## src/rtl/alu_operand_sequencer_pkg.sv

```systemverilog
// Shared definitions for the ALU operand sequencer: byte width, default
// operand width, the sequencer state encoding and a counter-width helper.
package alu_operand_sequencer_pkg;

    localparam int BYTE_W       = 8;
    localparam int DEFAULT_BITS = 16;

    typedef enum logic [2:0] {
        GET_A  = 3'd0,
        GET_B  = 3'd1,
        GET_OP = 3'd2,
        EXEC   = 3'd3,
        SEND   = 3'd4
    } seq_state_e;

    // Byte counters index NBYTES bytes but never shrink below one bit,
    // so an 8-bit build still has a legal (constant-zero) counter.
    function automatic int cnt_width(input int nbytes);
        return (nbytes <= 1) ? 1 : $clog2(nbytes);
    endfunction

endpackage

```

## src/rtl/alu_operand_sequencer_byte_deserializer.sv

```systemverilog
// Little-endian byte-to-word assembler: each enabled byte lands in the slot
// selected by an internal counter; done pulses alongside the final byte.
module alu_operand_sequencer_byte_deserializer
    import alu_operand_sequencer_pkg::*;
#(
    parameter int BITS = DEFAULT_BITS
)
(
    input  logic              clk,
    input  logic              rst,
    input  logic              en,
    input  logic [BYTE_W-1:0] data,
    output logic [BITS-1:0]   value,
    output logic              done
);

    localparam int NBYTES = BITS / BYTE_W;
    localparam int CW     = cnt_width(NBYTES);

    logic [CW-1:0] cnt;
    logic          last;

    assign last = (cnt == CW'(NBYTES - 1));
    // done is combinational so the FSM can change state on the same edge
    // that stores the final byte.
    assign done = en && last;

    // Insert the incoming byte at the counter position and advance/wrap.
    always_ff @(posedge clk) begin
        if (rst) begin
            cnt   <= '0;
            value <= '0;
        end else if (en) begin
            cnt <= last ? '0 : cnt + CW'(1);
            for (int i = 0; i < NBYTES; i++) begin
                if (cnt == CW'(i)) begin
                    value[i*BYTE_W +: BYTE_W] <= data;
                end
            end
        end
    end

endmodule

```

## src/rtl/alu_operand_sequencer.sv

```systemverilog
// Collects operand A, operand B and an opcode byte from the UART receive
// stream, presents them to a combinational Alu, captures its result one
// cycle later and streams the result back out LSB-first.
//
// tx handshake: a byte transfers on every rising edge where tx_valid and
// tx_ready are both high; while tx_ready is low, tx_valid and tx_data are
// held unchanged. rx has no back-pressure: rx_valid is a one-cycle strobe,
// and bytes arriving while the block is not collecting input are dropped
// and flagged on the sticky overrun output.
//
// BITS must be a multiple of 8 and at least 8.
module alu_operand_sequencer
    import alu_operand_sequencer_pkg::*;
#(
    parameter int BITS = DEFAULT_BITS
)
(
    input  logic              clk,
    input  logic              rst,
    input  logic [BYTE_W-1:0] rx_data,
    input  logic              rx_valid,
    output logic [BITS-1:0]   alu_a,
    output logic [BITS-1:0]   alu_b,
    output logic [BITS-1:0]   alu_op,
    input  logic [BITS-1:0]   alu_r,
    output logic [BYTE_W-1:0] tx_data,
    output logic              tx_valid,
    input  logic              tx_ready,
    output logic              overrun,
    output seq_state_e        dbg_state
);

    localparam int NBYTES = BITS / BYTE_W;
    localparam int CW     = cnt_width(NBYTES);

    seq_state_e        state;
    seq_state_e        state_next;

    logic [CW-1:0]     tx_cnt;
    logic              tx_last;
    logic              tx_fire;
    logic [BITS-1:0]   result;
    logic [BITS-1:0]   op_q;
    logic              overrun_q;
    logic [BYTE_W-1:0] tx_byte;

    logic              a_en;
    logic              b_en;
    logic              a_done;
    logic              b_done;
    logic              busy;

    alu_operand_sequencer_byte_deserializer #(.BITS(BITS)) u_des_a (
        .clk   (clk),
        .rst   (rst),
        .en    (a_en),
        .data  (rx_data),
        .value (alu_a),
        .done  (a_done)
    );

    alu_operand_sequencer_byte_deserializer #(.BITS(BITS)) u_des_b (
        .clk   (clk),
        .rst   (rst),
        .en    (b_en),
        .data  (rx_data),
        .value (alu_b),
        .done  (b_done)
    );

    assign alu_op    = op_q;
    assign overrun   = overrun_q;
    assign dbg_state = state;
    assign tx_last   = (tx_cnt == CW'(NBYTES - 1));
    assign busy      = (state == EXEC) || (state == SEND);

    // Pick the result byte addressed by the transmit counter.
    always_comb begin
        tx_byte = '0;
        for (int i = 0; i < NBYTES; i++) begin
            if (tx_cnt == CW'(i)) begin
                tx_byte = result[i*BYTE_W +: BYTE_W];
            end
        end
    end

    // State register.
    always_ff @(posedge clk) begin
        if (rst) begin
            state <= GET_A;
        end else begin
            state <= state_next;
        end
    end

    // Next-state logic plus the per-state enables and transmit outputs.
    always_comb begin
        state_next = state;
        a_en       = 1'b0;
        b_en       = 1'b0;
        tx_valid   = 1'b0;
        tx_data    = '0;
        tx_fire    = 1'b0;
        case (state)
            GET_A: begin
                a_en = rx_valid;
                if (a_done) begin
                    state_next = GET_B;
                end
            end
            GET_B: begin
                b_en = rx_valid;
                if (b_done) begin
                    state_next = GET_OP;
                end
            end
            GET_OP: begin
                if (rx_valid) begin
                    state_next = EXEC;
                end
            end
            EXEC: begin
                // Single settle cycle: Alu inputs are already registered.
                state_next = SEND;
            end
            SEND: begin
                tx_valid = 1'b1;
                tx_data  = tx_byte;
                tx_fire  = tx_ready;
                if (tx_ready && tx_last) begin
                    state_next = GET_A;
                end
            end
            default: begin
                state_next = GET_A;
            end
        endcase
    end

    // Opcode register, result capture, transmit counter and overrun flag.
    always_ff @(posedge clk) begin
        if (rst) begin
            op_q      <= '0;
            result    <= '0;
            tx_cnt    <= '0;
            overrun_q <= 1'b0;
        end else begin
            if (state == GET_OP && rx_valid) begin
                op_q <= BITS'(rx_data);
            end
            if (state == EXEC) begin
                result <= alu_r;
                tx_cnt <= '0;
            end
            if (tx_fire) begin
                tx_cnt <= tx_last ? '0 : tx_cnt + CW'(1);
            end
            // A byte that shows up while executing or sending is lost,
            // including one coinciding with the final tx handshake.
            if (rx_valid && busy) begin
                overrun_q <= 1'b1;
            end
        end
    end

endmodule

```

## config.mk

```make
export PLATFORM = ihp-sg13g2
export DESIGN_NAME = alu_operand_sequencer
export DESIGN_NICKNAME = d
export VERILOG_FILES = /design/src/rtl/alu_operand_sequencer_pkg.sv /design/src/rtl/alu_operand_sequencer_byte_deserializer.sv /design/src/rtl/alu_operand_sequencer.sv
export SDC_FILE = /design/constraint.sdc
export NUM_CORES = 1
export LEC_CHECK = 0
export ABC_CLOCK_PERIOD_IN_PS = 1200
export BUFFER_PORTS_ARGS = -buffer_cell sg13g2_buf_4
export CAP_MARGIN = 20
export CORE_MARGIN = 25
export CORE_UTILIZATION = 50
export DETAILED_ROUTE_END_ITERATION = 10
export PLACE_DENSITY = 0.77
export SETUP_SLACK_MARGIN = 0.4
export SKIP_CTS_REPAIR_TIMING = 1
export SLEW_MARGIN = 20
export SYNTH_ARGS = -nofsm -noshare
export SYNTH_HDL_FRONTEND = slang
export SYNTH_SLANG_ARGS = --single-unit
```

## constraint.sdc

```tcl
create_clock -name clk -period 1.2 [get_ports clk]
set_input_delay 0.24 -clock clk [delete_from_list [all_inputs] [get_ports clk]]
set_output_delay 0.24 -clock clk [all_outputs]
set_load 0.01 [all_outputs]
```

==> summary.md <==
| Metric | Value |
|---|---|
| Status | `complete, but fails checks` |
| Failing checks | `fanout limit` |
| DRT iter0 DRCs | `158` |
| Die Y | `156 µm` |
| Power Density | `572 nW/µm²` |
| Ys Warns | `1` |
| Num CTS Buffers | `17` |
| Synth top area cells | `dfrbpq_1 (55%), mux2_1 (16%), nor2b_1 (8.1%)` |
| CP Data Arrival Time | `0.96 ns` |
| Tcrit/Tclk final | `100%` |
| # Taps | `0` |
| HPWL after detailed placement | `9410 µm` |
| CTS H-Tree Depth | `4` |
| Number of global-route vias before repair | `2565` |
| CTS root buffer | `buf_4` |
| WL/cell | `25.0 µm` |
| Hold Crit Class | `input pin to flip-flop` |
| Horiz. Die Dim | `156 µm` |
| Top achievable clock speed | `834 MHz` |
| Leading area contributor after synthesis | `dfrbpq_1` |
| Cells after Synth | `284` |
| Most frequent CP cell | `buf_8` |
| Worst Path Required | `0.96 ns` |
| Fin crit period | `1.20 ns` |
| Core box area | `10700 µm²` |
| CP bufs+invs | `3` |
| Final setup violation count | `0` |
| Clk_skew | `0.00321 ns` |
| Nets | `539` |
| Maximum fanout along the worst path | `8` |
| Clock Latency Late Sink | `0.33 ns` |
| Largest delay contributor family on the critical path | `buffers and inverters` |
| Post-DR vias/cell | `4.98` |
| Mean post-synth cell area | `19.7 µm²` |
| Critical-path top delay cell | `dfrbpq_2` |
| Pleak | `215 nW` |
| Fin util | `82.8%` |
| CP peak stage delay | `0.22 ns` |
| Flops & latches, synth | `63` |
| Post-synthesis cell type count | `26` |
| Top_reg_cell synth | `dfrbpq_1` |
| Initial Utilization | `52.2%` |
| RSZ-0062 raised after global routing | `yes` |
| Worst Setup End Kind | `primary output` |
| Slew @ Worst Pin | `0.243 ns` |
| Antenna viol nets, final | `0` |
| Peak supply drop | `5.81 mV` |
| Gr ovfl total | `0` |
| Pin count of the biggest net entering global routing | `17` |
| Placer Congestion | `0.522` |
| Top-area cell type share of the netlist area | `55.2%` |
| Initial antenna violation count | `0` |
| Clock Path Buffers | `2` |
| PortBufs | `80` |
| Sequential share of the synthesized area | `55.2%` |
| IO Pins | `89` |
| Total global-route track usage | `6.77%` |
| Setup TNS Final | `0 ns` |
| Row count | `27` |
| Sink Count | `63` |
| Final WL | `13100 µm` |
| Final Max Slew Viols | `0` |
| Reg clk slew, reported paths | `0.03 ns` |
| MaxCap Viol Count | `0` |
| Layout area overhead | `58.8%` |
| Final Hold Violating Endpoints | `0` |
| DR DRC count | `0` |
| TritonCTS clock tree | `built` |
| Max-fanout violation count | `1` |
| Commonest non-fill, non-tap cell in the layout | `buf_1` |
| Setup crit start kind | `flip-flop` |
| Max-slew headroom | `90.3%` |
| Commonest non-fill, non-tap cells in the layout | `buf_1 (75), buf_8 (73), tiehi (63), mux2_1 (49), nor2b_1 (48)` |
| ANT cells | `0` |
| Post-Syn Area | `5600 µm²` |
| CP Class | `flip-flop to primary output` |
| CP Cell Sequence | `buf_8 > nand2_2 > buf_8 > nor2_2 > buf_8` |
| Pre-antenna DRT Iters | `4` |
| First-pass GRT wire length | `17700 µm` |
| Die Area | `24300 µm²` |
| Layout cell share with drive strength beyond 1 | `35.7%` |
| Via count | `2607` |
[worst min-delay path: stages]
cell and delay (ns):
buf_4 0.06, nand3_1 0.03, a21oi_1 0.05
[logic make-up after synthesis]
family / count (synthesis) / share of synthesized area, %
AND/OR/NAND/NOR: 105 / 17.2
other: 2 / 0.259
multiplexers: 49 / 15.9
buffers and inverters: 29 / 5.51
flip-flops: 63 / 55.2
AO/OA/AOI/OAI: 36 / 6.00
[area by class of cell]
| class | instances | area [µm²] |
|---|---|---|
| tie cells | 71 | 515 |
| repair buffers | 166 | 2440 |
| inverters | 2 | 12.7 |
| multi-input cells | 190 | 2250 |
| clock inverters | 1 | 5.44 |
| fillers | 371 | 1850 |
| flip-flops and latches | 63 | 3170 |
| clock buffers | 31 | 494 |
[cell usage after synthesis (2+ instances only)]
cell type and instances:
dfrbpq_1 63, o21ai_1 14, nand2b_1 3, inv_1 2
nand3b_1 3, nand2_1 4, and2_1 17, buf_4 2
nor3_1 2, mux2_1 49, buf_8 5, nor2_1 9
buf_1 17, nand3_1 11, a21oi_1 20, nor2b_1 50
nor2b_2 2, buf_2 3
[report_power, final]
part	internal, mW	switching [mW]	total [mW]
clock	1.14	0.631	1.77
sequential	2.91	0.0242	2.94
combinational	0.223	0.153	0.376
total	4.27	0.809	5.08
[flip-flops by register name, summed over array words and instances (netlist names)]
| name | cells |
|---|---|
| u_des_a.cnt | 1 |
| tx_cnt | 1 |
| dbg_state | 3 |
| overrun | 1 |
| result | 16 |
| u_des_a.value | 16 |
| u_des_b.value | 16 |
| u_des_b.cnt | 1 |
| alu_op | 8 |
[layer usage]
layer | wire [µm] | vias to the layer above | global-route usage, %
Metal5 | 0 | - | 0
Metal1 | - | 1394 | -
Metal3 | 5080 | 51 | 10.4
Metal2 | 7730 | 1162 | 17.5
Metal4 | 301 | 0 | 0
[final timing paths]
check / startpoint / to / slack, ns / cells past startpoint
hold reg to reg: dbg_state[2] / dbg_state[0] / 0.31 / 1
hold / removal: rx_data[6] / alu_op[6] / 0.09 / 3
setup reg to reg: dbg_state[2] / u_des_b.value[4] / 0.13 / 7
setup / recovery: dbg_state[2] / tx_data[5] / 0.0004 / 5
[metrics by stage]
stage | total power, mW | cells | instance area, µm² | setup slack [ns] | hold slack, ns
floorplan | 3.11 | 353 | 6200 | 0.298 | 0.303
global placement | 3.23 | 436 | 7260 | 0.172 | 0.301
detailed placement | 3.24 | 437 | 7260 | 0.0635 | 0.300
CTS | 4.99 | 469 | 7760 | -0.168 | 0.0780
global route | 5.23 | 524 | 8880 | -0.0715 | 0.0727
finish | 5.08 | 524 | 8880 | 0.000354 | 0.0899
Power figures use the tool's default switching activity.
